### config.mk
export PLATFORM = ihp-sg13g2
export DESIGN_NAME = load_store_unit_flat
export DESIGN_NICKNAME = d
export VERILOG_FILES = /design/src/rtl/mips_pkg.sv /design/src/rtl/load_store_unit_if.sv /design/src/rtl/load_extend.sv /design/src/rtl/load_store_unit.sv /design/src/flat_wrapper.sv
export SDC_FILE = /design/constraint.sdc
export NUM_CORES = 1
export LEC_CHECK = 0
export ABC_AREA = 1
export BUFFER_PORTS_ARGS = -buffer_cell sg13g2_buf_2
export CAP_MARGIN = 10
export CORE_MARGIN = 20
export CORE_UTILIZATION = 50
export DETAILED_ROUTE_END_ITERATION = 10
export PLACE_DENSITY = 0.8
export SLEW_MARGIN = 20
export SYNTH_ARGS = -nofsm -noshare
export SYNTH_HDL_FRONTEND = slang
export SYNTH_SLANG_ARGS = --single-unit
### constraint.sdc
create_clock -name clk -period 3.4 [get_ports clk]
set_clock_uncertainty 0.1 [all_clocks]
set_input_delay 0.68 -clock clk [delete_from_list [all_inputs] [get_ports clk]]
set_output_delay 0.68 -clock clk [all_outputs]
set_load 0.1 [all_outputs]
### src/rtl/mips_pkg.sv
// Shared encodings for the load/store unit: access sizes, FSM states,
// and the latched request record.
package mips_pkg;

    localparam logic [1:0] SZ_BYTE = 2'b00;
    localparam logic [1:0] SZ_HALF = 2'b01;
    localparam logic [1:0] SZ_WORD = 2'b10;
    localparam logic [1:0] SZ_RSVD = 2'b11;

    typedef enum logic [1:0] {
        IDLE,
        ACCESS,
        DONE
    } state_t;

    typedef struct packed {
        logic [31:0] data;
        logic [1:0]  size;
        logic        sign;
        logic        we;
    } lsu_req_t;

    function automatic logic [2:0] size_bytes(input logic [1:0] size);
        case (size)
            SZ_HALF: return 3'd2;
            SZ_WORD: return 3'd4;
            default: return 3'd1;
        endcase
    endfunction

    function automatic logic is_aligned(input logic [1:0] size, input logic [1:0] a);
        case (size)
            SZ_HALF: return ~a[0];
            SZ_WORD: return a == 2'b00;
            default: return 1'b1;
        endcase
    endfunction

endpackage

### src/rtl/load_store_unit_if.sv
// Pipeline request/response and byte-wide data-memory signals of the LSU.
interface load_store_unit_if #(
    parameter int ADDR_W = 32
);
    logic              MemoryRead;
    logic              MemoryWrite;
    logic [ADDR_W-1:0] ALUResult;
    logic [31:0]       write_data;
    logic [1:0]        mem_size;
    logic              load_signed;
    logic              stall;
    logic [31:0]       load_data;
    logic              load_valid;
    logic              fault;
    logic              mem_req;
    logic              mem_we;
    logic [ADDR_W-1:0] mem_addr;
    logic [7:0]        mem_wdata;
    logic [7:0]        mem_rdata;
    logic              mem_ready;

    // slave: the LSU itself; master: pipeline plus memory around it
    modport slave (
        input  MemoryRead, MemoryWrite, ALUResult, write_data, mem_size, load_signed,
        output stall, load_data, load_valid, fault,
        output mem_req, mem_we, mem_addr, mem_wdata,
        input  mem_rdata, mem_ready
    );

    modport master (
        output MemoryRead, MemoryWrite, ALUResult, write_data, mem_size, load_signed,
        input  stall, load_data, load_valid, fault,
        input  mem_req, mem_we, mem_addr, mem_wdata,
        output mem_rdata, mem_ready
    );
endinterface

### src/rtl/load_extend.sv
// Sign/zero extension of the assembled load bytes to 32 bits.
module load_extend
    import mips_pkg::*;
(
    input  logic [31:0] asm_data,
    input  logic [1:0]  size,
    input  logic        sign_ext,
    output logic [31:0] load_data
);
    always_comb begin
        load_data = asm_data;
        case (size)
            SZ_BYTE: load_data = {{24{sign_ext & asm_data[7]}}, asm_data[7:0]};
            SZ_HALF: load_data = {{16{sign_ext & asm_data[15]}}, asm_data[15:0]};
            default: load_data = asm_data;
        endcase
    end
endmodule

### src/rtl/load_store_unit.sv
// Serialises byte/half/word loads and stores onto a byte-wide memory port,
// big-endian, with a one-cycle DONE state that reports load results.
module load_store_unit
    import mips_pkg::*;
#(
    parameter int ADDR_W = 32
) (
    input logic clk,
    input logic rst,
    load_store_unit_if.slave bus
);
    state_t            state;
    lsu_req_t          req_q;
    logic [ADDR_W-1:0] addr_q;
    logic [31:0]       asm_q;
    logic [31:0]       ext_data;
    logic [2:0]        cnt;
    logic [2:0]        last_idx;
    logic [1:0]        byte_sel;
    logic              req_any;
    logic              req_ok;

    always_comb begin
        req_any = bus.MemoryRead | bus.MemoryWrite;
        req_ok  = (bus.MemoryRead ^ bus.MemoryWrite) && (bus.mem_size != SZ_RSVD) &&
                  is_aligned(bus.mem_size, bus.ALUResult[1:0]);
    end

    // Byte 0 of the access is the most significant one of the store data.
    always_comb begin
        last_idx = size_bytes(req_q.size) - 3'd1;
        byte_sel = 2'(last_idx - cnt);
        case (byte_sel)
            2'd0:    bus.mem_wdata = req_q.data[7:0];
            2'd1:    bus.mem_wdata = req_q.data[15:8];
            2'd2:    bus.mem_wdata = req_q.data[23:16];
            default: bus.mem_wdata = req_q.data[31:24];
        endcase
        bus.stall      = (state == IDLE && req_ok) || state == ACCESS;
        bus.fault      = state == IDLE && req_any && !req_ok;
        bus.mem_req    = state == ACCESS;
        bus.mem_we     = state == ACCESS && req_q.we;
        bus.mem_addr   = addr_q + ADDR_W'(cnt);
        bus.load_valid = state == DONE && !req_q.we;
        bus.load_data  = ext_data;
    end

    always_ff @(posedge clk or posedge rst) begin
        if (rst) begin
            state  <= IDLE;
            req_q  <= '0;
            addr_q <= '0;
            asm_q  <= '0;
            cnt    <= '0;
        end else begin
            case (state)
                IDLE: begin
                    if (req_ok) begin
                        addr_q     <= bus.ALUResult;
                        req_q.data <= bus.write_data;
                        req_q.size <= bus.mem_size;
                        req_q.sign <= bus.load_signed;
                        req_q.we   <= bus.MemoryWrite;
                        asm_q      <= '0;
                        cnt        <= '0;
                        state      <= ACCESS;
                    end
                end
                ACCESS: begin
                    if (bus.mem_ready) begin
                        if (!req_q.we)
                            asm_q <= {asm_q[23:0], bus.mem_rdata};
                        cnt <= cnt + 3'd1;
                        if (cnt == last_idx)
                            state <= DONE;
                    end
                end
                DONE:    state <= IDLE;
                default: state <= IDLE;
            endcase
        end
    end

    load_extend u_ext (
        .asm_data (asm_q),
        .size     (req_q.size),
        .sign_ext (req_q.sign),
        .load_data(ext_data)
    );
endmodule

### src/flat_wrapper.sv
// flat-port wrapper written by rule: the top's interface ports become plain ports
module load_store_unit_flat import mips_pkg::*;
#(
    parameter int ADDR_W = 32
)
  (clk, rst, bus_MemoryRead, bus_MemoryWrite, bus_ALUResult, bus_write_data, bus_mem_size, bus_load_signed, bus_stall, bus_load_data, bus_load_valid, bus_fault, bus_mem_req, bus_mem_we, bus_mem_addr, bus_mem_wdata, bus_mem_rdata, bus_mem_ready);
  load_store_unit_if #(.ADDR_W(ADDR_W)) bus_i ();
  input logic clk;
  input logic rst;
  input wire logic [$bits(bus_i.MemoryRead)-1:0] bus_MemoryRead;
  input wire logic [$bits(bus_i.MemoryWrite)-1:0] bus_MemoryWrite;
  input wire logic [$bits(bus_i.ALUResult)-1:0] bus_ALUResult;
  input wire logic [$bits(bus_i.write_data)-1:0] bus_write_data;
  input wire logic [$bits(bus_i.mem_size)-1:0] bus_mem_size;
  input wire logic [$bits(bus_i.load_signed)-1:0] bus_load_signed;
  output wire logic [$bits(bus_i.stall)-1:0] bus_stall;
  output wire logic [$bits(bus_i.load_data)-1:0] bus_load_data;
  output wire logic [$bits(bus_i.load_valid)-1:0] bus_load_valid;
  output wire logic [$bits(bus_i.fault)-1:0] bus_fault;
  output wire logic [$bits(bus_i.mem_req)-1:0] bus_mem_req;
  output wire logic [$bits(bus_i.mem_we)-1:0] bus_mem_we;
  output wire logic [$bits(bus_i.mem_addr)-1:0] bus_mem_addr;
  output wire logic [$bits(bus_i.mem_wdata)-1:0] bus_mem_wdata;
  input wire logic [$bits(bus_i.mem_rdata)-1:0] bus_mem_rdata;
  input wire logic [$bits(bus_i.mem_ready)-1:0] bus_mem_ready;
  assign bus_i.MemoryRead = bus_MemoryRead;
  assign bus_i.MemoryWrite = bus_MemoryWrite;
  assign bus_i.ALUResult = bus_ALUResult;
  assign bus_i.write_data = bus_write_data;
  assign bus_i.mem_size = bus_mem_size;
  assign bus_i.load_signed = bus_load_signed;
  assign bus_stall = bus_i.stall;
  assign bus_load_data = bus_i.load_data;
  assign bus_load_valid = bus_i.load_valid;
  assign bus_fault = bus_i.fault;
  assign bus_mem_req = bus_i.mem_req;
  assign bus_mem_we = bus_i.mem_we;
  assign bus_mem_addr = bus_i.mem_addr;
  assign bus_mem_wdata = bus_i.mem_wdata;
  assign bus_i.mem_rdata = bus_mem_rdata;
  assign bus_i.mem_ready = bus_mem_ready;
  load_store_unit #(.ADDR_W(ADDR_W)) u_core (.clk(clk), .rst(rst), .bus(bus_i));
endmodule
# Word-level counts from Yosys, hierarchy flattened
# Cells that the tools add are included.
[classes] add_sub_neg=4 eq_ne=14 mux=15 bitwise_logic=5 n_reduce_logical=19
[ops] op="case mux 32 bit (2 select lines)" n=2
[ops] op="two-way mux 32 bit" n=3
[ops] op="adder 32 x 3 -> 32 bit" n=1
[ops] op="case mux 8 bit (3 select lines)" n=1
[ops] op="case mux 3 bit (2 select lines)" n=2
[ops] op="equality test 2 x 1 -> 1 bit, second input constant" n=4
[ops] op="equality test 2 bit, second input constant" n=4
[ops] op="zero test 2 bit" n=4
[ops] op="logical AND 1 bit" n=7
[ops] op="two-way mux 2 bit" n=3
[ops] op="two-way mux 3 bit" n=2
[ops] op="!= test 2 x 1 -> 1 bit, second input constant" n=3
[ops] op="AND reduction 3 bit" n=2
[ops] op="!= test 2 bit, second input constant" n=2
[ops] op="case mux 2 bit (2 select lines)" n=1
[ops] op="AND reduction 4 bit" n=1
[ops] op="adder 3 x 1 -> 3 bit, second input constant" n=1
[ops] op="equality test 3 bit" n=1
[ops] op="subtractor 3 x 1 -> 3 bit, second input constant" n=1
[ops] op="bitwise AND 1 bit" n=2
[ops] op="zero test 1 bit" n=2
[ops] op="case mux 1 bit (2 select lines)" n=1
[ops] op="AND reduction 2 bit" n=1
[ops] op="nonzero test 2 bit" n=1
[ops] op="5 further kinds" n=5
[totals] register_bits=105 inputBits=80 output_inout_bits=77

# Logic depth before layout (Yosys ltp)
# Gate-level depths: netlist of run 1.
[logic_depth] ltp_word=7 ltp_mapped=17 mapped_depth_nobuf=17

# By module
# From an unflattened synthesis of run 1, not the netlist that was laid out.
[hier_totals] hier_cells=558 area_unflattened_um2=9463.5
[by_module_without_submodules] module="load_store_unit" instances=1 cells_each=491 area_per_inst_um2=8922.8
[by_module_without_submodules] module="load_extend" instances=1 cells_each=67 area_per_inst_um2=540.7

# Least setup slack after synthesis of run 1
# OpenSTA, ideal clock, no wires.
[synth_path] path_kind="register -> output" from="register u_core.cnt[0]" to="output bus_mem_addr[30]" arrival_time_ns=2.933 required_ns=2.620 slack_ns=-0.313 path_stages_with_launch=17 path_buffers=0 path_cell_list="dfrbpq_1 nand2_2 o21ai_1 nand2_2 nand2_2 nand4_1 nor3_2 nand4_1 nor3_2 nand4_1 nor3_2 nand4_1 nor3_2 nand4_1 nor3_2 a21oi_1 nor2b_1"
[synth_via] elab_chain_cells=1
[synth_lines] item="start: declaration" line_no="load_store_unit.sv:17" rtl="logic [2:0] cnt;"
[synth_lines] item="start signal: assignment" line_no="load_store_unit.sv:73" rtl="cnt <= cnt + 3'd1;"
[synth_lines] item="adder 32 x 3 -> 32 bit" line_no="load_store_unit.sv:43" rtl="bus.mem_addr = addr_q + ADDR_W'(cnt);"
[synth_lines] item="end: declaration" line_no="flat_wrapper.sv:22" rtl="output wire logic [$bits(bus_i.mem_addr)-1:0] bus_mem_addr;"
# No other way between the ends.

# Final worst setup path of run 1
[layout_path] from="register u_core.addr_q[0]" to="output bus_mem_addr[28]"
[layout_via] elab_chain_cells=1
[layout_lines] item="start: declaration" line_no="load_store_unit.sv:14" rtl="logic [ADDR_W-1:0] addr_q;"
[layout_lines] item="start signal: assignment" line_no="load_store_unit.sv:59" rtl="addr_q <= bus.ALUResult;"
[layout_lines] item="adder 32 x 3 -> 32 bit" line_no="load_store_unit.sv:43"
# No other way between the ends.

==> impl_metrics.xml, run 1 <==
<?xml version="1.0" encoding="UTF-8"?>
<metrics>
  <group name="run_status">
    <metric name="status" unit="">complete, but fails checks</metric>
    <metric name="violations" unit="">fanout limit, setup timing</metric>
  </group>
  <group name="layout">
    <metric name="antennaDiodeCount" unit="">0</metric>
    <metric name="fill_cells" unit="">840</metric>
    <metric name="area.sequential" unit="mm^2">0.00515</metric>
    <metric name="final_cell_mix" unit="">sg13g2_buf_2 (144), sg13g2_buf_1 (102), sg13g2_dfrbpq_1 (101)</metric>
    <metric name="syn_to_final_growth" unit="%">31.6</metric>
    <metric name="multiInputGateArea" unit="mm^2">0.00343</metric>
    <metric name="nNetsFinal" unit="">871</metric>
    <metric name="mostFrequentLayoutCell" unit="">sg13g2_buf_2</metric>
    <metric name="layout-drive-gt1-share" unit="%">25.5</metric>
  </group>
  <group name="critical_path">
    <metric name="startpoint_type" unit="">register</metric>
    <metric name="crit_required" unit="ns">2.62</metric>
    <metric name="r2r_end" unit="">u_core.addr_q[11]</metric>
    <metric name="timing.reg2reg.worst_path_depth" unit="">14</metric>
    <metric name="setup.worst_path.end_class" unit="">output pin</metric>
    <metric name="crit_type" unit="">register to output pin</metric>
    <metric name="critPathMaxFanout" unit="">2</metric>
    <metric name="reg2reg_setup_slack" unit="ns">1.04</metric>
    <metric name="r2r-start" unit="">u_core.cnt[0]</metric>
    <metric name="crit_arrival" unit="ns">2.83</metric>
  </group>
  <group name="floorplan">
    <metric name="floorplan.initialDensity" unit="%">51.4</metric>
    <metric name="dieWidth" unit="um">176</metric>
    <metric name="core" unit="mm^2">0.0178</metric>
    <metric name="number_of_well_taps" unit="">0</metric>
    <metric name="dieArea" unit="mm^2">0.0308</metric>
    <metric name="die_height" unit="um">176</metric>
    <metric name="std_cell_rows" unit="">35</metric>
    <metric name="ioPinCount" unit="">157</metric>
  </group>
  <group name="global_route">
    <metric name="grt_antenna_before_repair" unit="">0</metric>
    <metric name="grt_overflow" unit="">0</metric>
    <metric name="global_route_wire_length_before_repair" unit="mm">33.7</metric>
    <metric name="pin_count_of_the_biggest_net_entering_global_routing" unit="">17</metric>
    <metric name="first_global_vias" unit="">4783</metric>
    <metric name="gr-usage-all-layers" unit="%">9.61</metric>
  </group>
  <group name="drt">
    <metric name="drt.antenna.violating_nets" unit="">0</metric>
    <metric name="dr_wl_metal4" unit="um">756</metric>
    <metric name="dr.first_iter.drc_count" unit="">215</metric>
    <metric name="wl_metal3" unit="mm">8.19</metric>
    <metric name="routed_via_density" unit="">5.75</metric>
    <metric name="routed_wl" unit="mm">21.4</metric>
    <metric name="drc" unit="">0</metric>
    <metric name="drt_wl_cell" unit="um">26.8</metric>
    <metric name="drt-pass1-iter-count" unit="">4</metric>
    <metric name="via_count" unit="">4580</metric>
    <metric name="metal2_length" unit="mm">12.4</metric>
  </group>
  <group name="timing">
    <metric name="finalSetupViolCount" unit="">8</metric>
    <metric name="layout_setup_ws" unit="ns">-0.211</metric>
    <metric name="slew_at_the_pin_closest_to_its_max_slew_limit" unit="ns">0.400</metric>
    <metric name="drv_fanout" unit="">1</metric>
    <metric name="drv_slew" unit="">0</metric>
    <metric name="finalWorstPathRequiredPeriod" unit="ns">3.61</metric>
    <metric name="layout_worst_path_cycle_share" unit="%">106</metric>
    <metric name="slew_headroom" unit="%">84.0</metric>
    <metric name="rsz0062_at_grt" unit="">true</metric>
    <metric name="fmax" unit="MHz">277</metric>
    <metric name="setup-tns-final" unit="ns">-1.05</metric>
    <metric name="finalHoldViolations" unit="">0</metric>
  </group>
  <group name="clocking">
    <metric name="cts_num_sinks" unit="">105</metric>
    <metric name="tritoncts" unit="">built</metric>
    <metric name="clk_root_buffer_cell" unit="">sg13g2_buf_4</metric>
    <metric name="cts_made_buffers" unit="">17</metric>
    <metric name="cts_max_level" unit="">4</metric>
    <metric name="clk_pin_slew" unit="ns">0.04</metric>
    <metric name="clockBufferDepth" unit="">2</metric>
    <metric name="clock_latency_on_the_worst_skew_pair" unit="ns">0.33</metric>
  </group>
  <group name="yosys">
    <metric name="synthCells" unit="">536</metric>
    <metric name="synth.yosys.seq_area_share" unit="%">56.0</metric>
    <metric name="synth_seq_cells" unit="">105</metric>
    <metric name="synthSimpleGateAreaFrac" unit="%">13.1</metric>
    <metric name="synth_cell_type_count" unit="">22</metric>
    <metric name="synth.avg_cell_area" unit="um^2">17.1</metric>
    <metric name="ys.warnings.count" unit="">1</metric>
    <metric name="synth_comb_area_leader" unit="">simple AND/OR/NAND/NOR gates</metric>
    <metric name="synth_mux_area_share" unit="%">9.09</metric>
    <metric name="syn_nets" unit="">616</metric>
    <metric name="synth_xor_xnor_area_share" unit="%">4.11</metric>
    <metric name="synth-compound-area-share" unit="%">10.7</metric>
    <metric name="syn-cell-area" unit="mm^2">0.00918</metric>
  </group>
  <group name="placement">
    <metric name="buffer_ports.inserted" unit="">156</metric>
    <metric name="finalWeightedCongestion" unit="">0.542</metric>
    <metric name="hpwl" unit="mm">16.0</metric>
  </group>
  <group name="min_path">
    <metric name="hold_path_class" unit="">register to register</metric>
    <metric name="hp-start" unit="">u_core.asm_q[11]</metric>
    <metric name="hold_depth" unit="">2</metric>
    <metric name="hold_path_end" unit="">u_core.asm_q[11]</metric>
  </group>
  <group name="job">
    <metric name="cap_viol_max_count" unit="">0</metric>
  </group>
</metrics>
## registers in the layout (all words and copies together), names as in the netlist
signal / flops
u_core.cnt: 3
u_core.asm_q: 32
u_core.req_q: 36
u_core.addr_q: 32
u_core.state: 2
## through the flow
stage	instance area [um^2]	worst slack [ns]	hold WS, ns	instances	util (%)
floorplan	9190	-0.294	0.168	536	-
global placement	11100	0.0585	0.179	714	62.0
detailed placement	11100	-0.118	0.182	714	62.0
CTS	12200	-0.243	0.193	815	68.1
global route	12100	-0.447	0.206	796	67.7
finish	12100	-0.211	0.190	796	67.7
## cell usage after synthesis (all sizes together)
library cell / instances / share of area [%]
a21oi: 29 / 2.9
a221oi: 1 / 0.16
a22oi: 9 / 1.1
and2: 5 / 0.49
and3: 3 / 0.42
buf: 29 / 2.3
dfrbpq: 105 / 56
inv: 79 / 4.7
mux2: 46 / 9.1
nand2: 64 / 5.2
nand3: 8 / 0.79
nand4: 9 / 1.1
nor2: 42 / 3.4
nor2b: 7 / 0.69
nor3: 6 / 0.99
o21ai: 67 / 6.6
or2: 1 / 0.099
xnor2: 20 / 3.2
xor2: 6 / 0.95
## how the worst max path moves through the flow
stage                startpoint               end  slack, ns  depth (start not counted)
2_1_floorplan     u_core.cnt[0]  bus_mem_addr[28]      -0.29                         17
3_3_place_gp   u_core.addr_q[0]  bus_mem_addr[31]       0.06                         18
3_5_place_dp   u_core.addr_q[0]  bus_mem_addr[31]      -0.12                         17
4_1_cts        u_core.addr_q[0]  bus_mem_addr[31]      -0.24                         18
5_1_grt           u_core.cnt[0]  bus_mem_addr[28]      -0.45                         21
6_report       u_core.addr_q[0]  bus_mem_addr[28]      -0.21                         21
## per-layer routing
layer   up-vias  part of all wire (%)  GRT usage [%]
Metal5        -                 0.051              0
Metal4        4                   3.5          0.707
Metal3      136                    38           12.9
Metal2     2099                    58           26.6
Metal1     2341                     -              -
## critical path: stages (launching register included)
cell and delay (ns):
sg13g2_dfrbpq_2 0.20, sg13g2_nand2_2 0.06, sg13g2_o21ai_1 0.17, sg13g2_nand2_2 0.08, sg13g2_nand2_2 0.04, sg13g2_nand4_1 0.14
sg13g2_nor3_2 0.11, sg13g2_nand4_1 0.16, sg13g2_nor3_2 0.12, sg13g2_nand4_1 0.17, sg13g2_nor3_2 0.11, sg13g2_nand4_1 0.10
sg13g2_buf_2 0.12, sg13g2_buf_8 0.08, sg13g2_nor2_2 0.06, sg13g2_nand3_1 0.10, sg13g2_buf_1 0.10, sg13g2_nor2_2 0.05
sg13g2_and3_1 0.14, sg13g2_nand2_2 0.05, sg13g2_xnor2_1 0.19, sg13g2_buf_16 0.15
## timing repair
item / CTS / global route
setup buffers: 77 / 11
hold buffers: 0 / 0
gates resized for setup: 21 / 12
pin swaps: 17 / 20
setup endpoints to repair: 9 / 20
## area by class of cell
| type | count | share of cell area [%] |
|---|---|---|
| clock inverters | 7 | 0.315 |
| clock buffers | 17 | 3.24 |
| repair buffers | 265 | 21.8 |
| multi-input cells | 323 | 28.4 |
| flip-flops and latches | 105 | 42.6 |
| inverters | 79 | 3.59 |
## logic make-up after synthesis
logic type | count (synthesis)
DFF | 105
xor gates and xnor gates | 26
and+or+nand+nor | 145
buffers and inverters | 108
AOI/OAI and AO/OA | 106
muxes | 46
Power of run 1 is not shown: default switching activity piles up to over one toggle a cycle in this logic, so the estimate is an artifact.
==> run 2, diff against run 1 <==
--- a/config.mk
+++ b/config.mk
@@ -16,3 +16,4 @@
 export SYNTH_ARGS = -nofsm -noshare
 export SYNTH_HDL_FRONTEND = slang
 export SYNTH_SLANG_ARGS = --single-unit
+export TNS_END_PERCENT = 30
==> run 2 against run 1 <==
Compared with the run above: the run still ends with fanout limit, setup timing unresolved; clock-buffer cell count unchanged; cell area increased by 0.36%; utilization increased by 0.24 points; critical path depth increased by 9; global-route usage decreased by 0.54 points; die area unchanged; non-clock buffer count increased by 15.
==> impl_metrics.xml, run 2 (same netlist as run 1, synthesis figures left out) <==
<?xml version="1.0" encoding="UTF-8"?>
<metrics>
  <group name="critical_path">
    <metric name="crit_type" unit="">register to output pin</metric>
    <metric name="cp_num_buf_inv" unit="">23</metric>
    <metric name="crit_arrival" unit="ns">2.97</metric>
    <metric name="crit_required" unit="ns">2.62</metric>
    <metric name="setup.worst_path.end_class" unit="">output pin</metric>
    <metric name="crit_path_top_delay_cell" unit="">sg13g2_dfrbpq_2</metric>
    <metric name="critPathMaxFanout" unit="">2</metric>
    <metric name="largest_stage_delay_worst_path" unit="ns">0.19</metric>
    <metric name="startpoint" unit="">u_core.cnt[0]</metric>
    <metric name="r2r-start" unit="">u_core.cnt[0]</metric>
    <metric name="startpoint_type" unit="">register</metric>
    <metric name="worst_path_most_repeated_cell" unit="">sg13g2_buf_1</metric>
    <metric name="timing.critical_path.max_delay_family" unit="">buffers and inverters</metric>
    <metric name="reg2reg_setup_slack" unit="ns">1.16</metric>
  </group>
  <group name="timing">
    <metric name="slew_at_the_pin_closest_to_its_max_slew_limit" unit="ns">0.424</metric>
    <metric name="finalHoldWorstSlack" unit="ns">0.189</metric>
    <metric name="slew_headroom" unit="%">83.1</metric>
    <metric name="finalSetupViolCount" unit="">10</metric>
    <metric name="drv_fanout" unit="">1</metric>
    <metric name="finalWorstPathRequiredPeriod" unit="ns">3.75</metric>
    <metric name="fmax" unit="MHz">267</metric>
    <metric name="finalHoldViolations" unit="">0</metric>
    <metric name="drv_slew" unit="">0</metric>
    <metric name="layout_worst_path_cycle_share" unit="%">110</metric>
    <metric name="rsz0062_at_grt" unit="">true</metric>
    <metric name="layout_setup_ws" unit="ns">-0.348</metric>
  </group>
  <group name="layout">
    <metric name="layout-drive-gt1-share" unit="%">25.8</metric>
    <metric name="largest_register_ff_count" unit="">36</metric>
    <metric name="max_flop_register" unit="">u_core.req_q</metric>
    <metric name="mostFrequentLayoutCell" unit="">sg13g2_buf_2</metric>
    <metric name="nNetsFinal" unit="">886</metric>
    <metric name="biggestRegsByFlops" unit="">u_core.req_q x36, u_core.addr_q x32, u_core.asm_q x32</metric>
    <metric name="antennaDiodeCount" unit="">0</metric>
    <metric name="final_cell_mix" unit="">sg13g2_buf_2 (157), sg13g2_buf_1 (109), sg13g2_dfrbpq_1 (99)</metric>
    <metric name="syn_to_final_growth" unit="%">32.0</metric>
    <metric name="stdcell_count" unit="">811</metric>
    <metric name="design_area_final" unit="mm^2">0.0121</metric>
  </group>
  <group name="drt">
    <metric name="via_count" unit="">4618</metric>
    <metric name="routed_via_density" unit="">5.69</metric>
    <metric name="drc" unit="">0</metric>
    <metric name="dr_wl_metal4" unit="um">820</metric>
    <metric name="drt_wl_cell" unit="um">26.4</metric>
    <metric name="drt.antenna.violating_nets" unit="">0</metric>
    <metric name="dr.first_iter.drc_count" unit="">184</metric>
    <metric name="drt-pass1-iter-count" unit="">4</metric>
    <metric name="metal2_length" unit="mm">12.2</metric>
    <metric name="routed_wl" unit="mm">21.4</metric>
    <metric name="wl_metal3" unit="mm">8.36</metric>
  </group>
  <group name="run_status">
    <metric name="violations" unit="">fanout limit, setup timing</metric>
    <metric name="status" unit="">complete, but fails checks</metric>
  </group>
  <group name="global_route">
    <metric name="pin_count_of_the_biggest_net_entering_global_routing" unit="">17</metric>
    <metric name="gr-usage-all-layers" unit="%">9.07</metric>
    <metric name="grt_antenna_before_repair" unit="">0</metric>
    <metric name="global_route_wire_length_before_repair" unit="mm">31.9</metric>
    <metric name="grt_overflow" unit="">0</metric>
    <metric name="first_global_vias" unit="">4604</metric>
  </group>
  <group name="job">
    <metric name="cap_viol_max_count" unit="">0</metric>
  </group>
  <group name="clocking">
    <metric name="clock_latency_on_the_worst_skew_pair" unit="ns">0.33</metric>
    <metric name="clockBufferDepth" unit="">2</metric>
    <metric name="clk_pin_slew" unit="ns">0.04</metric>
    <metric name="clk_root_buffer_cell" unit="">sg13g2_buf_4</metric>
    <metric name="tritoncts" unit="">built</metric>
    <metric name="ctsHoldBuffers" unit="">0</metric>
    <metric name="cts_max_level" unit="">4</metric>
    <metric name="cts_made_buffers" unit="">17</metric>
    <metric name="cts_num_sinks" unit="">105</metric>
  </group>
  <group name="placement">
    <metric name="preCtsSetupSlack" unit="ns">-0.0416</metric>
    <metric name="dpl-instance-area" unit="mm^2">0.0110</metric>
    <metric name="hpwl" unit="mm">16.1</metric>
    <metric name="finalWeightedCongestion" unit="">0.556</metric>
    <metric name="placed_cells_incl_taps" unit="">717</metric>
    <metric name="buffer_ports.inserted" unit="">156</metric>
  </group>
  <group name="floorplan">
    <metric name="die_height" unit="um">176</metric>
    <metric name="dieArea" unit="mm^2">0.0308</metric>
    <metric name="core" unit="mm^2">0.0178</metric>
    <metric name="floorplan.initialDensity" unit="%">51.4</metric>
    <metric name="ioPinCount" unit="">157</metric>
    <metric name="dieWidth" unit="um">176</metric>
    <metric name="number_of_well_taps" unit="">0</metric>
    <metric name="std_cell_rows" unit="">35</metric>
  </group>
  <group name="min_path">
    <metric name="hp-start" unit="">u_core.asm_q[8]</metric>
    <metric name="hold_path_class" unit="">register to register</metric>
  </group>
</metrics>
-- run 2: cell type report --
cell class | count | area [um^2]
fillers | 850 | 5720
flip-flops and latches | 105 | 5150
inverters | 79 | 430
multi-input cells | 323 | 3420
clock buffers | 17 | 392
repair buffers | 280 | 2690
clock inverters | 7 | 38.1
-- run 2: timing repair --
item / in CTS / in global routing
gates resized for setup: 11 / 23
setup buffers: 52 / 28
pin swaps: 17 / 18
endpoints found under the setup margin: 8 / 13
-- run 2: metrics by stage --
step                      utilization [%]  TNS (ns)
after floorplan                         -     -1.42
after global placement               61.9         0
after detailed placement             61.9   -0.0531
after CTS                            66.6    -0.786
after global routing                 67.9     -4.95
final                                67.9     -2.47
-- run 2: routing by layer --
| metal | part of all wire [%] | GRT usage, % |
|---|---|---|
| Metal2 | 57 | 25.1 |
| Metal3 | 39 | 12.5 |
| Metal4 | 3.8 | 0.294 |
| Metal5 | 0 | 0 |
-- run 2: tightest hold or removal path: stages, from the launching register on --
cell and delay (ns):
sg13g2_dfrbpq_1 0.18, sg13g2_nand2_1 0.04, sg13g2_o21ai_1 0.04
-- run 2: path summary, 6_finish.rpt --
| check | end | cells past startpoint |
|---|---|---|
| setup / recovery | bus_mem_addr[7] | 30 |
| hold / removal | u_core.asm_q[8] | 2 |
| setup reg to reg | u_core.addr_q[5] | 12 |
| hold reg to reg | u_core.asm_q[8] | 2 |
| max in group asynchronous | u_core.addr_q[18] | 5 |
| min in group asynchronous | u_core.req_q[17] | 2 |
Power of run 2 is left out for the same reason.
